The PDK used here is IHP SG13G2 with a modified .lib file: the timing, capacitance and power values were changed, while the .lef, .gds and wire RC files are unchanged. All results below are for the modified .lib, and differ from what the original PDK gives.

==> src/rtl/zigbee_phy_pkg.sv <==
// Shared 802.15.4 2.4 GHz PHY definitions: chip sequence type, spreader states
// and the symbol-to-PN-sequence mapping (chip c0 held in bit 0).
package zigbee_phy_pkg;

  localparam int unsigned CHIPS_PER_SYM = 32;
  localparam int unsigned PAIRS_PER_SYM = 16;

  typedef logic [CHIPS_PER_SYM-1:0] chip_seq_t;

  typedef enum logic [1:0] {
    IDLE,
    FETCH,
    LOAD,
    SEND
  } spreader_state_t;

  // Symbol 0 written c0-first is 1101 1001 1100 0011 0101 0010 0010 1110.
  localparam chip_seq_t SYM0_CHIPS    = 32'h744A_C39B;
  localparam chip_seq_t ODD_CHIP_MASK = 32'hAAAA_AAAA;

  // Rotating the chip stream right by 4s chips is a left rotate of the vector
  // because c0 sits in the LSB.
  function automatic chip_seq_t sym_to_chips(input logic [3:0] sym);
    logic [5:0] sh;
    chip_seq_t  rot;
    sh  = {1'b0, sym[2:0], 2'b00};
    rot = (SYM0_CHIPS << sh) | (SYM0_CHIPS >> (6'd32 - sh));
    if (sym[3]) begin
      rot = rot ^ ODD_CHIP_MASK;
    end
    return rot;
  endfunction

endpackage

==> src/rtl/chip_pair_serializer.sv <==
// Shifts a 32-chip sequence out as 16 I/Q pairs, each held CHIP_DIV clocks.
// A load restarts pair 0 immediately, allowing gapless symbol chaining.
module chip_pair_serializer
  import zigbee_phy_pkg::*;
#(
  parameter int unsigned CHIP_DIV = 1,
  parameter int unsigned DIV_W    = 8
) (
  input  logic       clk,
  input  logic       rst,
  input  logic       load,
  input  chip_seq_t  load_chips,
  output logic       chip_i,
  output logic       chip_q,
  output logic       valid,
  output logic       sym_start,
  output logic       pair_end,
  output logic [3:0] pair_idx
);

  localparam logic [DIV_W-1:0] DIV_LAST  = DIV_W'(CHIP_DIV - 1);
  localparam logic [3:0]       PAIR_LAST = 4'(PAIRS_PER_SYM - 1);

  chip_seq_t        shift_q, shift_d;
  logic [DIV_W-1:0] div_q, div_d;
  logic [3:0]       pair_q, pair_d;
  logic             active_q, active_d;

  always_comb begin
    shift_d  = shift_q;
    div_d    = div_q;
    pair_d   = pair_q;
    active_d = active_q;
    if (load) begin
      shift_d  = load_chips;
      div_d    = '0;
      pair_d   = '0;
      active_d = 1'b1;
    end else if (active_q) begin
      if (div_q == DIV_LAST) begin
        div_d = '0;
        if (pair_q == PAIR_LAST) begin
          active_d = 1'b0;
          pair_d   = '0;
          shift_d  = '0;
        end else begin
          pair_d  = pair_q + 4'd1;
          shift_d = shift_q >> 2;
        end
      end else begin
        div_d = div_q + 1'b1;
      end
    end
  end

  always_ff @(posedge clk) begin
    if (rst) begin
      shift_q  <= '0;
      div_q    <= '0;
      pair_q   <= '0;
      active_q <= 1'b0;
    end else begin
      shift_q  <= shift_d;
      div_q    <= div_d;
      pair_q   <= pair_d;
      active_q <= active_d;
    end
  end

  assign chip_i    = active_q & shift_q[0];
  assign chip_q    = active_q & shift_q[1];
  assign valid     = active_q;
  assign sym_start = active_q & (pair_q == '0) & (div_q == '0);
  assign pair_end  = active_q & (div_q == DIV_LAST);
  assign pair_idx  = pair_q;

endmodule

==> src/rtl/zigbee_chip_spreader.sv <==
// 802.15.4 DSSS spreader: pops FIFO nibbles, maps them to PN chips and emits
// I/Q chip pairs, prefetching the next symbol during pair 14 for gapless output.
module zigbee_chip_spreader
  import zigbee_phy_pkg::*;
#(
  parameter int unsigned CHIP_DIV = 1,
  parameter int unsigned DIV_W    = 8
) (
  input  logic       inClock,
  input  logic       inReset,
  input  logic       inEnable,
  input  logic       inEmpty,
  input  logic [3:0] inData,
  output logic       outReadEnable,
  output logic       outChipI,
  output logic       outChipQ,
  output logic       outChipValid,
  output logic       outSymbolStart,
  output logic       outBusy
);

  spreader_state_t state_q, state_d;
  logic [3:0]      pend_q, pend_d;
  logic            pend_valid_q, pend_valid_d;
  logic            inflight_q, inflight_d;
  logic            rd_en;
  logic            ser_load;
  logic [3:0]      load_nib;
  logic            ser_pair_end;
  logic [3:0]      ser_pair;

  always_comb begin
    state_d      = state_q;
    pend_d       = pend_q;
    pend_valid_d = pend_valid_q;
    inflight_d   = 1'b0;
    rd_en        = 1'b0;
    ser_load     = 1'b0;
    load_nib     = inData;
    if (inflight_q) begin
      pend_d       = inData;
      pend_valid_d = 1'b1;
    end
    case (state_q)
      IDLE: begin
        if (inEnable && !inEmpty) state_d = FETCH;
      end
      FETCH: begin
        rd_en   = 1'b1;
        state_d = LOAD;
      end
      LOAD: begin
        ser_load = 1'b1;
        state_d  = SEND;
      end
      SEND: begin
        if (ser_pair_end && ser_pair == 4'd14 && inEnable && !inEmpty) begin
          rd_en      = 1'b1;
          inflight_d = 1'b1;
        end
        // With CHIP_DIV=1 the prefetched word arrives on the very last clock,
        // so it is taken straight from inData rather than the pending register.
        if (ser_pair_end && ser_pair == 4'd15) begin
          if (inflight_q || pend_valid_q) begin
            ser_load     = 1'b1;
            load_nib     = inflight_q ? inData : pend_q;
            pend_valid_d = 1'b0;
          end else begin
            state_d = IDLE;
          end
        end
      end
      default: state_d = IDLE;
    endcase
    if (inReset) rd_en = 1'b0;
  end

  always_ff @(posedge inClock) begin
    if (inReset) begin
      state_q      <= IDLE;
      pend_q       <= '0;
      pend_valid_q <= 1'b0;
      inflight_q   <= 1'b0;
    end else begin
      state_q      <= state_d;
      pend_q       <= pend_d;
      pend_valid_q <= pend_valid_d;
      inflight_q   <= inflight_d;
    end
  end

  chip_pair_serializer #(
    .CHIP_DIV(CHIP_DIV),
    .DIV_W   (DIV_W)
  ) u_ser (
    .clk       (inClock),
    .rst       (inReset),
    .load      (ser_load),
    .load_chips(sym_to_chips(load_nib)),
    .chip_i    (outChipI),
    .chip_q    (outChipQ),
    .valid     (outChipValid),
    .sym_start (outSymbolStart),
    .pair_end  (ser_pair_end),
    .pair_idx  (ser_pair)
  );

  assign outReadEnable = rd_en;
  assign outBusy       = (state_q != IDLE);

endmodule

==> config.mk <==
export PLATFORM = ihp-sg13g2
export DESIGN_NAME = zigbee_chip_spreader
export DESIGN_NICKNAME = d
export VERILOG_FILES = /design/src/rtl/zigbee_phy_pkg.sv /design/src/rtl/chip_pair_serializer.sv /design/src/rtl/zigbee_chip_spreader.sv
export SDC_FILE = /design/constraint.sdc
export NUM_CORES = 1
export LEC_CHECK = 0
export BUFFER_PORTS_ARGS = -buffer_cell sg13g2_buf_2
export CORE_MARGIN = 20
export CORE_UTILIZATION = 55
export DETAILED_ROUTE_END_ITERATION = 8
export GPL_ROUTABILITY_DRIVEN = 0
export LIB_FILES = /design/modified/sg13g2_stdcell_typ_1p20V_25C.lib
export PLACE_DENSITY = 0.74
export SLEW_MARGIN = 10
export SYNTH_ARGS = -nofsm -noshare
export SYNTH_HDL_FRONTEND = slang
export SYNTH_SLANG_ARGS = --single-unit
==> constraint.sdc <==
create_clock -name inClock -period 4.4 [get_ports inClock]
set_clock_uncertainty 0.15 [all_clocks]
set_input_delay 0.44 -clock inClock [delete_from_list [all_inputs] [get_ports inClock]]
set_output_delay 0.44 -clock inClock [all_outputs]
set_load 0.05 [all_outputs]
==> ihp-sg13g2_excerpts/config.mk <==
# From ihp-sg13g2/config.mk (excerpt)
# A value set with ?= is a default, which the design's own settings replace.
export DONT_USE_CELLS += \
sg13g2_lgcp_1 \
sg13g2_sighold \
sg13g2_slgcp_1 \
sg13g2_dfrbp_2
export MIN_ROUTING_LAYER    ?= Metal2
export MAX_ROUTING_LAYER    ?= Metal5
==> ihp-sg13g2_excerpts/tech.lef <==
# From ihp-sg13g2/lef/sg13g2_tech.lef (excerpt)
LAYER Metal1
  TYPE ROUTING ;
  DIRECTION HORIZONTAL ;
  PITCH 0.42 ;
  WIDTH 0.16 ;
END Metal1
LAYER Metal2
  TYPE ROUTING ;
  DIRECTION VERTICAL ;
  PITCH 0.48 ;
  WIDTH 0.20 ;
END Metal2
LAYER Metal3
  TYPE ROUTING ;
  DIRECTION HORIZONTAL ;
  PITCH 0.42 ;
  WIDTH 0.20 ;
END Metal3
LAYER Metal4
  TYPE ROUTING ;
  DIRECTION VERTICAL ;
  PITCH 0.48 ;
  WIDTH 0.20 ;
END Metal4
LAYER Metal5
  TYPE ROUTING ;
  DIRECTION HORIZONTAL ;
  PITCH 0.42 ;
  WIDTH 0.20 ;
END Metal5
# From ihp-sg13g2/lef/sg13g2_stdcell.lef (excerpt)
SITE CoreSite
  CLASS CORE ;
  SIZE 0.48 BY 3.78 ;
END CoreSite
==> ihp-sg13g2_excerpts/setRC.tcl <==
# From ihp-sg13g2/setRC.tcl (excerpt)
# kohm/um and pF/um, for estimates until the routed wires are extracted.
set_layer_rc -layer Metal2 -resistance 2.53519E-03 -capacitance 1.69121E-04
set_layer_rc -layer Metal3 -resistance 1.54329E-03 -capacitance 1.82832E-04
set_layer_rc -layer Metal4 -resistance 6.31424E-04 -capacitance 1.66454E-04
set_layer_rc -layer Metal5 -resistance 6.84051E-04 -capacitance 8.57431E-05
set_wire_rc -signal -resistance 2.07259E-03 -capacitance 1.73072E-04
set_wire_rc -clock -resistance 2.48603E-03 -capacitance 1.44812E-04
==> ihp-sg13g2_excerpts/modified/cells.lib <==
/* modified .lib (not the original values) */
/* Excerpt of the modified library that the flow read. Cells: for some kinds of gate, the type with
   the most total area after synthesis. Some cells of the worst setup path after synthesis are
   included. Some of that path's arcs have their delay table, with only the index points near the
   path's slews and loads. Further tables are examples, with their first few index points only.
   Other cells, attributes and tables are omitted. */
/* /design/modified/sg13g2_stdcell_typ_1p20V_25C.lib (modified) */
library (sg13g2_stdcell_typ_1p20V_25C) {
  delay_model : table_lookup;
  capacitive_load_unit (1,pf);
  leakage_power_unit : "1pW";
  time_unit : "1ns";
  voltage_unit : "1V";
  nom_voltage : 1.2;
  power_lut_template (POWER_7x7ds1) {
    variable_1 : input_transition_time;
    variable_2 : total_output_net_capacitance;
  }
  lu_table_template (TIMING_DELAY_7x7ds1) {
    variable_1 : input_net_transition;
    variable_2 : total_output_net_capacitance;
  }
  power_lut_template (passive_POWER_7x1ds1) {
    variable_1 : input_transition_time;
  }
  cell (sg13g2_a21oi_1) {
    area : 9.072;
    cell_leakage_power : 175.15;
    pin (Y) {
      direction : "output";
      function : "!((A1*A2)+B1)";
      timing () {
        related_pin : "A2";
        timing_sense : negative_unate;
        timing_type : combinational;
        cell_rise (TIMING_DELAY_7x7ds1) {
          index_1 ("0.174, 0.3294");
          index_2 ("0.0234, 0.039, 0.0648, 0.108");
          values ( \
            "0.225203, 0.30834, 0.444411, 0.671969", \
            "0.269867, 0.358382, 0.497128, 0.725184" \
          );
        }
      }
    }
    pin (A1) {
      direction : "input";
      capacitance : 0.00424963;
      rise_capacitance : 0.00421015;
      fall_capacitance : 0.00428911;
    }
    pin (A2) {
      direction : "input";
      capacitance : 0.00429978;
      rise_capacitance : 0.00436511;
      fall_capacitance : 0.00423446;
    }
    pin (B1) {
      direction : "input";
      capacitance : 0.00405839;
      rise_capacitance : 0.00415781;
      fall_capacitance : 0.00395898;
    }
  }
  cell (sg13g2_and2_1) {
    area : 9.072;
    cell_leakage_power : 206.415;
    pin (X) {
      direction : "output";
      function : "(A*B)";
    }
    pin (A) {
      direction : "input";
      capacitance : 0.00340703;
      rise_capacitance : 0.00340946;
      fall_capacitance : 0.00340459;
    }
    pin (B) {
      direction : "input";
      capacitance : 0.0033984;
      rise_capacitance : 0.00346993;
      fall_capacitance : 0.00332687;
    }
  }
  cell (sg13g2_and3_2) {
    area : 12.7008;
    pin (X) {
      direction : "output";
      function : "(A*B*C)";
      timing () {
        related_pin : "A";
        timing_sense : positive_unate;
        timing_type : combinational;
        cell_rise (TIMING_DELAY_7x7ds1) {
          index_1 ("0.0186, 0.0966, 0.174");
          index_2 ("0.001, 0.0468");
          values ( \
            "0.0986119, 0.176562", \
            "0.129084, 0.207621", \
            "0.153251, 0.233164" \
          );
        }
      }
    }
    pin (A) {
      direction : "input";
      capacitance : 0.00342298;
      rise_capacitance : 0.00341798;
      fall_capacitance : 0.00342797;
    }
    pin (B) {
      direction : "input";
      capacitance : 0.00338211;
      rise_capacitance : 0.00344491;
      fall_capacitance : 0.0033193;
    }
    pin (C) {
      direction : "input";
      capacitance : 0.00338731;
      rise_capacitance : 0.00346519;
      fall_capacitance : 0.00330942;
    }
  }
  cell (sg13g2_buf_1) {
    area : 7.2576;
    cell_leakage_power : 125.761;
    pin (X) {
      direction : "output";
      function : "A";
      timing () {
        related_pin : "A";
        timing_sense : positive_unate;
        timing_type : combinational;
        cell_rise (TIMING_DELAY_7x7ds1) {
          index_1 ("0.0186, 0.0966");
          index_2 ("0.039, 0.0648");
          values ( \
            "0.200203, 0.290832", \
            "0.243023, 0.333509" \
          );
        }
      }
    }
    pin (A) {
      direction : "input";
      capacitance : 0.00242183;
      rise_capacitance : 0.00245322;
      fall_capacitance : 0.00239043;
    }
  }
  cell (sg13g2_dfrbpq_1) {
    area : 48.9888;
    cell_leakage_power : 439.044;
    pin (Q) {
      direction : "output";
      function : "IQ";
      timing () {
        related_pin : "CLK";
        timing_sense : non_unate;
        timing_type : rising_edge;
        cell_rise (TIMING_DELAY_7x7ds1) {
          index_1 ("0.0186, 0.0966");
          index_2 ("0.039, 0.0648, 0.108");
          values ( \
            "0.275467, 0.350212, 0.474535", \
            "0.315259, 0.389632, 0.514038" \
          );
        }
      }
    }
    pin (CLK) {
      direction : "input";
      capacitance : 0.00365598;
      rise_capacitance : 0.00391954;
      fall_capacitance : 0.00334848;
      internal_power () {
        rise_power (passive_POWER_7x1ds1) {
          index_1 ("0.0186, 0.0966, 0.174");
          values ( \
            "0.0192214, 0.0185493, 0.0185952" \
          );
        }
      }
    }
    pin (D) {
      direction : "input";
      capacitance : 0.0018739;
      rise_capacitance : 0.00186058;
      fall_capacitance : 0.00188723;
    }
    pin (RESET_B) {
      direction : "input";
      capacitance : 0.00671439;
      rise_capacitance : 0.0067275;
      fall_capacitance : 0.00670346;
    }
    ff (IQ,IQN) {
      clear : "RESET_B'";
      clocked_on : "CLK";
      next_state : "D";
    }
  }
  cell (sg13g2_inv_1) {
    area : 5.4432;
    cell_leakage_power : 43.4722;
    pin (Y) {
      direction : "output";
      function : "!(A)";
      timing () {
        related_pin : "A";
        timing_sense : negative_unate;
        timing_type : combinational;
        cell_rise (TIMING_DELAY_7x7ds1) {
          index_1 ("0.0186, 0.0966, 0.174");
          index_2 ("0.001, 0.0234");
          values ( \
            "0.0283793, 0.117158", \
            "0.0549701, 0.175783", \
            "0.0682538, 0.222221" \
          );
        }
      }
    }
    pin (A) {
      direction : "input";
      capacitance : 0.00421515;
      rise_capacitance : 0.00429122;
      fall_capacitance : 0.00413909;
    }
  }
  cell (sg13g2_mux2_1) {
    area : 18.144;
    cell_leakage_power : 184.754;
    pin (X) {
      direction : "output";
      function : "(!S*A0)+(S*A1)";
      timing () {
        related_pin : "A0";
        timing_sense : positive_unate;
        timing_type : combinational;
        cell_rise (TIMING_DELAY_7x7ds1) {
          index_1 ("0.0186, 0.0966");
          index_2 ("0.001, 0.0234");
          values ( \
            "0.0590995, 0.111927", \
            "0.0856657, 0.138743" \
          );
        }
      }
    }
    pin (A0) {
      direction : "input";
      capacitance : 0.00358691;
      rise_capacitance : 0.00364168;
      fall_capacitance : 0.00353212;
    }
    pin (A1) {
      direction : "input";
      capacitance : 0.00372115;
      rise_capacitance : 0.0037757;
      fall_capacitance : 0.00366659;
    }
    pin (S) {
      direction : "input";
      capacitance : 0.0065149;
      rise_capacitance : 0.0065746;
      fall_capacitance : 0.0064552;
    }
  }
  cell (sg13g2_nand2_1) {
    area : 7.2576;
    cell_leakage_power : 75.5584;
    pin (Y) {
      direction : "output";
      function : "!(A*B)";
    }
    pin (A) {
      direction : "input";
      capacitance : 0.0040403;
      rise_capacitance : 0.0040987;
      fall_capacitance : 0.00398191;
    }
    pin (B) {
      direction : "input";
      capacitance : 0.00416937;
      rise_capacitance : 0.00433444;
      fall_capacitance : 0.00400428;
    }
  }
  cell (sg13g2_nand4_1) {
    area : 10.8864;
    pin (Y) {
      direction : "output";
      function : "!(A*B*C*D)";
      timing () {
        related_pin : "C";
        timing_sense : negative_unate;
        timing_type : combinational;
        cell_fall (TIMING_DELAY_7x7ds1) {
          index_1 ("0.0966, 0.174, 0.3294");
          index_2 ("0.001, 0.0234, 0.039");
          values ( \
            "0.13105, 0.358878, 0.512533", \
            "0.153454, 0.391462, 0.545985", \
            "0.186546, 0.449989, 0.609445" \
          );
        }
      }
    }
    pin (A) {
      direction : "input";
      capacitance : 0.00401944;
      rise_capacitance : 0.00406346;
      fall_capacitance : 0.00397541;
    }
    pin (B) {
      direction : "input";
      capacitance : 0.00421448;
      rise_capacitance : 0.00434977;
      fall_capacitance : 0.00407917;
    }
    pin (C) {
      direction : "input";
      capacitance : 0.0042407;
      rise_capacitance : 0.00439379;
      fall_capacitance : 0.00408761;
    }
    pin (D) {
      direction : "input";
      capacitance : 0.00419908;
      rise_capacitance : 0.00436978;
      fall_capacitance : 0.00402839;
    }
  }
  cell (sg13g2_nor2_1) {
    area : 7.2576;
    cell_leakage_power : 74.6312;
    pin (Y) {
      direction : "output";
      function : "!(A+B)";
      timing () {
        related_pin : "A";
        timing_sense : negative_unate;
        timing_type : combinational;
        cell_rise (TIMING_DELAY_7x7ds1) {
          index_1 ("0.0186, 0.0966");
          index_2 ("0.001, 0.0234");
          values ( \
            "0.0331388, 0.136604", \
            "0.0518324, 0.161192" \
          );
        }
      }
    }
    pin (A) {
      direction : "input";
      capacitance : 0.00389207;
      rise_capacitance : 0.00385559;
      fall_capacitance : 0.00392855;
    }
    pin (B) {
      direction : "input";
      capacitance : 0.0037364;
      rise_capacitance : 0.00383075;
      fall_capacitance : 0.00364204;
    }
  }
  cell (sg13g2_o21ai_1) {
    area : 9.072;
    cell_leakage_power : 111.443;
    pin (Y) {
      direction : "output";
      function : "!((A1+A2)*B1)";
      timing () {
        related_pin : "A1";
        timing_sense : negative_unate;
        timing_type : combinational;
        cell_rise (TIMING_DELAY_7x7ds1) {
          index_1 ("0.0186, 0.0966");
          index_2 ("0.001, 0.0234, 0.039");
          values ( \
            "0.0521364, 0.174429, 0.258168", \
            "0.0743717, 0.199705, 0.283664" \
          );
        }
      }
      internal_power () {
        related_pin : "B1";
        rise_power (POWER_7x7ds1) {
          index_1 ("0.0186, 0.0966");
          index_2 ("0.001, 0.0234, 0.039");
          values ( \
            "0.00315884, 0.00411675, 0.00410253", \
            "0.00287277, 0.00367651, 0.00374919" \
          );
        }
      }
    }
    pin (A1) {
      direction : "input";
      capacitance : 0.00370871;
      rise_capacitance : 0.0038106;
      fall_capacitance : 0.00360681;
    }
    pin (A2) {
      direction : "input";
      capacitance : 0.00367466;
      rise_capacitance : 0.00388029;
      fall_capacitance : 0.00346903;
    }
    pin (B1) {
      direction : "input";
      capacitance : 0.00353059;
      rise_capacitance : 0.00362958;
      fall_capacitance : 0.0034316;
    }
  }
  cell (sg13g2_or4_1) {
    area : 14.5152;
    cell_leakage_power : 111.698;
    pin (X) {
      direction : "output";
      function : "(A+B+C+D)";
      timing () {
        related_pin : "A";
        timing_sense : positive_unate;
        timing_type : combinational;
        cell_rise (TIMING_DELAY_7x7ds1) {
          index_1 ("0.0186, 0.0966, 0.174");
          index_2 ("0.001, 0.0234, 0.039");
          values ( \
            "0.079709, 0.161885, 0.214024", \
            "0.130543, 0.212539, 0.264695", \
            "0.165671, 0.249124, 0.30109" \
          );
        }
      }
    }
    pin (A) {
      direction : "input";
      capacitance : 0.00364887;
      rise_capacitance : 0.00366744;
      fall_capacitance : 0.0036303;
    }
    pin (B) {
      direction : "input";
      capacitance : 0.00352098;
      rise_capacitance : 0.00357047;
      fall_capacitance : 0.0034715;
    }
    pin (C) {
      direction : "input";
      capacitance : 0.00347479;
      rise_capacitance : 0.00354667;
      fall_capacitance : 0.00340292;
    }
    pin (D) {
      direction : "input";
      capacitance : 0.00335903;
      rise_capacitance : 0.00350606;
      fall_capacitance : 0.00321199;
    }
  }
  cell (sg13g2_tiehi) {
    area : 7.2576;
    cell_leakage_power : 82.4539;
    pin (L_HI) {
      direction : "output";
      function : "1";
    }
  }
  cell (sg13g2_xnor2_1) {
    area : 14.5152;
    cell_leakage_power : 220.087;
    pin (Y) {
      direction : "output";
      function : "!(A^B)";
      timing () {
        related_pin : "A";
        timing_sense : non_unate;
        timing_type : combinational;
        cell_rise (TIMING_DELAY_7x7ds1) {
          index_1 ("0.0186, 0.0966");
          index_2 ("0.001, 0.0234, 0.039");
          values ( \
            "0.0429729, 0.147268, 0.218314", \
            "0.0647309, 0.172681, 0.244014" \
          );
        }
      }
      internal_power () {
        related_pin : "B";
        rise_power (POWER_7x7ds1) {
          index_1 ("0.0186, 0.0966, 0.174");
          index_2 ("0.001, 0.0234, 0.039");
          values ( \
            "0.0132047, 0.0131499, 0.0128503", \
            "0.012645, 0.0129067, 0.0128431", \
            "0.0126543, 0.0129298, 0.0128386" \
          );
        }
      }
    }
    pin (A) {
      direction : "input";
      capacitance : 0.00843268;
      rise_capacitance : 0.00848247;
      fall_capacitance : 0.0083829;
    }
    pin (B) {
      direction : "input";
      capacitance : 0.00763247;
      rise_capacitance : 0.00766441;
      fall_capacitance : 0.00760052;
    }
  }
}
The following results are with the modified .lib, not the original.
# --- Use of the excerpt's cells after synthesis ---
synth_cells_by_type:
  columns: ["lib_cell", "count", "total_area_um2"]
  rows:
  - ["dfrbpq_1", 53, 2596.4]
  - ["o21ai_1", 46, 417.3]
  - ["xnor2_1", 27, 391.9]
  - ["a21oi_1", 40, 362.9]
  - ["nor2_1", 48, 348.4]
  - ["nand2_1", 37, 268.5]
  - ["buf_1", 27, 196.0]
  - ["mux2_1", 10, 181.4]
  - ["and2_1", 11, 99.8]
  - ["nand4_1", 4, 43.5]
  - ["inv_1", 6, 32.7]
  - ["and3_2", 2, 25.4]
  - ["or4_1", 1, 14.5]
  - ["tiehi", 1, 7.3]
  - ["types not in the excerpt (18)", 139, 1654.2]
  - ["all cells", 452, 6640.2]

# --- Cell delays on the worst setup path before layout ---
# No wires, ideal clock.
synth_launch:
  path_type: "register to output"
  launch_clk_at_ns: 0.0000
synth_arcs:
  columns: ["lib_cell", "pins", "edge_in_out", "input_transition_ns", "fanout", "load_cap_pF", "arc_delay_ns"]
  rows:
  - ["dfrbpq_1", "CLK to Q", "rise to rise", 0.0000, 2, 0.0528, 0.3062]
  - ["buf_2", "A to X", "rise to rise", 0.2300, 10, 0.0423, 0.2486]
  - ["and3_2", "A to X", "rise to rise", 0.1240, 3, 0.0104, 0.1539]
  - ["buf_1", "A to X", "rise to rise", 0.0441, 10, 0.0435, 0.2299]
  - ["nand4_1", "C to Y", "rise to fall", 0.2328, 2, 0.0081, 0.2446]
  - ["a21oi_1", "A2 to Y", "fall to rise", 0.1769, 1, 0.0500, 0.3673]
synth_path_end:
  t_arrival_ns: 1.5505
  required_time_ns: 3.8100
  slack_ns: 2.2595

The following results are with the modified .lib, not the original.
==> results_dict.tcl <==
set metrics [dict create \
    drt_wl_total_um 12150 \
    multiInputGateArea_um2 3571 \
    rows 28 \
    vias 3219 \
    min_path_type "input pin to flop" \
    avgRoutedWirePerCell_um 23.23 \
    worstPathRequired_ns 3.81 \
    die_w_um 149.9 \
    drtPass1Iterations 4 \
    drt_iter0_markers 168 \
    ant_nets 0 \
    cp_max_fo 8 \
    grt_pass1_vias 3255 \
    relSlewSlack_pct 81.36 \
    antenna_found_initial 0 \
    rsz0062_at_grt "false" \
    r2r_end "u_ser.shift_q[9]" \
    diodes 0 \
    synth_cell_types 32 \
    grt_overflow 0 \
    fill_cells 650 \
    regToRegStartpoint "u_ser.pair_idx[0]" \
    dieArea_um2 22460 \
    ys_warn_count 1 \
    grt_max_degree 9 \
    track_usage_pct 7.619 \
    core_area_um2 11580 \
    cts_tree "built" \
    place_ws_ns 2.143 \
    start_util_pct 57.33 \
    drv_fanout 0 \
    peakVddDrop_mv 5.022 \
    synthFlopType "dfrbpq_1" \
    holdPathStages 2 \
    die_h_um 149.9 \
    endpoint "outReadEnable" \
    cts_resized 0 \
    worst_slack_ns 1.861 \
    vias_per_cell 6.155 \
    cts_hold_buffers 0 \
    cts_setup_buffers 0 \
    cp-start-kind "flop" \
    grt_pass1_wl_um 19490 \
    io_buffers 13 \
    nWellTaps 0 \
    cts_htree_levels 3 \
    p_leak_nw 396.0 \
    layout.nets 530 \
    status "finished clean" \
    cts_buffers 9 \
    ff2ff_setup_slack_ns 2.10 \
    finalSetupViolations 0 \
    worstPathArrival_ns 1.95 \
    synth_cells 452 \
    fin_tns_setup_ns 0 \
    final_layout_size_suffix_gt1_share_pct 7.075 \
    fmax_mhz 393.9 \
    ys_seq_area_share_pct 39.10 \
    end_kind "output port" \
    drc 0 \
    max_slew.worst_pin.slew_ns 0.4673 \
    worst_r2r_path_depth 8 \
    fin_crit_ns 2.539 \
    io_pins 14 \
    crit_path_start "u_ser.valid" \
    worstSkewPairLatency_ns 0.33 \
    clk_pin_slew_ns 0.07 \
    clockRootBuffer "buf_4" \
    setup.worst_path.class "flop to output port" \
    syn_to_final_growth_pct 7.596 \
    ys_ff_latch 53 \
    power_density_nw_per_um2 225.7 \
    max-clock-path-buffers 2 \
    min_period_over_period_pct 57.70 \
    syn_area_um2 6641 \
    dp_cells 511 \
    place_hpwl_um 9398 \
    hold_viol_final 0 \
    syn_avg_cell_area_um2 14.69 \
    register_area_um2 2596 \
    final_cells 523 \
    maxSlewViolCount 0 \
    numClockSinks 53 \
    max-cap-violations 0 \
]
==> cells in the final DEF (no fill, tap or decap), drive strengths merged, types with 10 or more instances in the layout <==
cell type,instances
nand2,42
mux2,10
a21oi,40
xnor2,27
and2,11
nor2,48
nand3,19
dfrbpq,53
buf,62
xor2,23
nand2b,17
o21ai,46
nor2b,13
a22oi,14
tiehi,53
==> per-layer routing <==
| layer | GRT usage [%] | wire length [um] |
|---|---|---|
| Metal3 | 12.73 | 5718 |
| Metal2 | 18.23 | 5953 |
| Metal5 | 0 | 0 |
| Metal4 | 0.1459 | 477 |
==> final cells by class <==
| type | instances | share of cell area (%) |
|---|---|---|
| timing repair buffer | 50 | 5.409 |
| tie | 53 | 5.383 |
| clock buffer | 12 | 2.438 |
| inverter | 6 | 0.4571 |
| sequential | 53 | 36.34 |
| multi-input combinational | 349 | 49.97 |
==> where the power goes <==
group | switching, mW | internal (mW)
clock network | 0.129 | 0.104
logic | 0.0991 | 0.0724
registers | 0.0159 | 1.19
total | 0.243 | 1.37
==> worst min path at each step <==
stage / start / endpoint
after floorplan: u_ser.shift_q[31] / u_ser.shift_q[31]
final: inReset / state_q[0]
after detailed placement: u_ser.shift_q[31] / u_ser.shift_q[31]
after CTS: inReset / state_q[0]
after global placement: u_ser.shift_q[31] / u_ser.shift_q[31]
after global routing: inReset / state_q[0]
==> cells in the mapped netlist, types with 7 or more instances <==
cell	count	area, um^2
nor3_1	7	63.50
a221oi_1	7	101.6
nand2b_1	16	145.2
nor2b_1	13	117.9
nor2_1	48	348.4
a21oi_1	40	362.9
a22oi_1	14	151.9
mux2_1	10	181.4
buf_1	27	196.0
dfrbpq_1	53	2596
and2_1	11	99.79
buf_2	9	81.65
xor2_1	23	333.8
o21ai_1	46	417.3
xnor2_1	27	391.9
nand3_1	19	172.4
nand2_1	37	268.5
==> flip-flops by register name, indices dropped and copies added, names as in the netlist <==
register,flops
inflight_q,1
pend_q,4
pend_valid_q,1
state_q,2
u_ser.div_q,8
u_ser.pair_idx,4
u_ser.shift_q,32
u_ser.valid,1
==> per-stage QoR <==
step / cell area, um^2 / total power [mW] / hold WS, ns / util (%)
6_report: 7145 / 1.612 / 0.1703 / 61.69
5_1_grt: 7145 / 1.650 / 0.1391 / 61.69
4_1_cts: 7145 / 1.616 / 0.1483 / 61.69
3_5_place_dp: 6971 / 1.401 / 0.1516 / 60.18
3_3_place_gp: 6971 / 1.399 / 0.1563 / 60.18
2_1_floorplan: 7018 / 1.369 / 0.1343 / -
==> worst max-delay path, stage by stage (launching register included) <==
cell	delay (ns)
dfrbpq_1	0.29
buf_1	0.25
and3_2	0.21
buf_1	0.26
nand4_1	0.31
a21oi_1	0.12
buf_2	0.20
==> logic make-up (layout without fill, tap and decap cells) <==
kind of cell / count (synthesis) / in the layout / synth area share (%)
other: 1 / 53 / 0.1093
xor gates and xnor gates: 50 / 50 / 10.93
buffers and inverters: 49 / 68 / 7.022
AOI/OAI and AO/OA: 110 / 110 / 16.14
muxes: 10 / 10 / 2.732
DFF: 53 / 53 / 39.10
and+or+nand+nor: 179 / 179 / 23.96
Power figures use the tool's default switching activity.
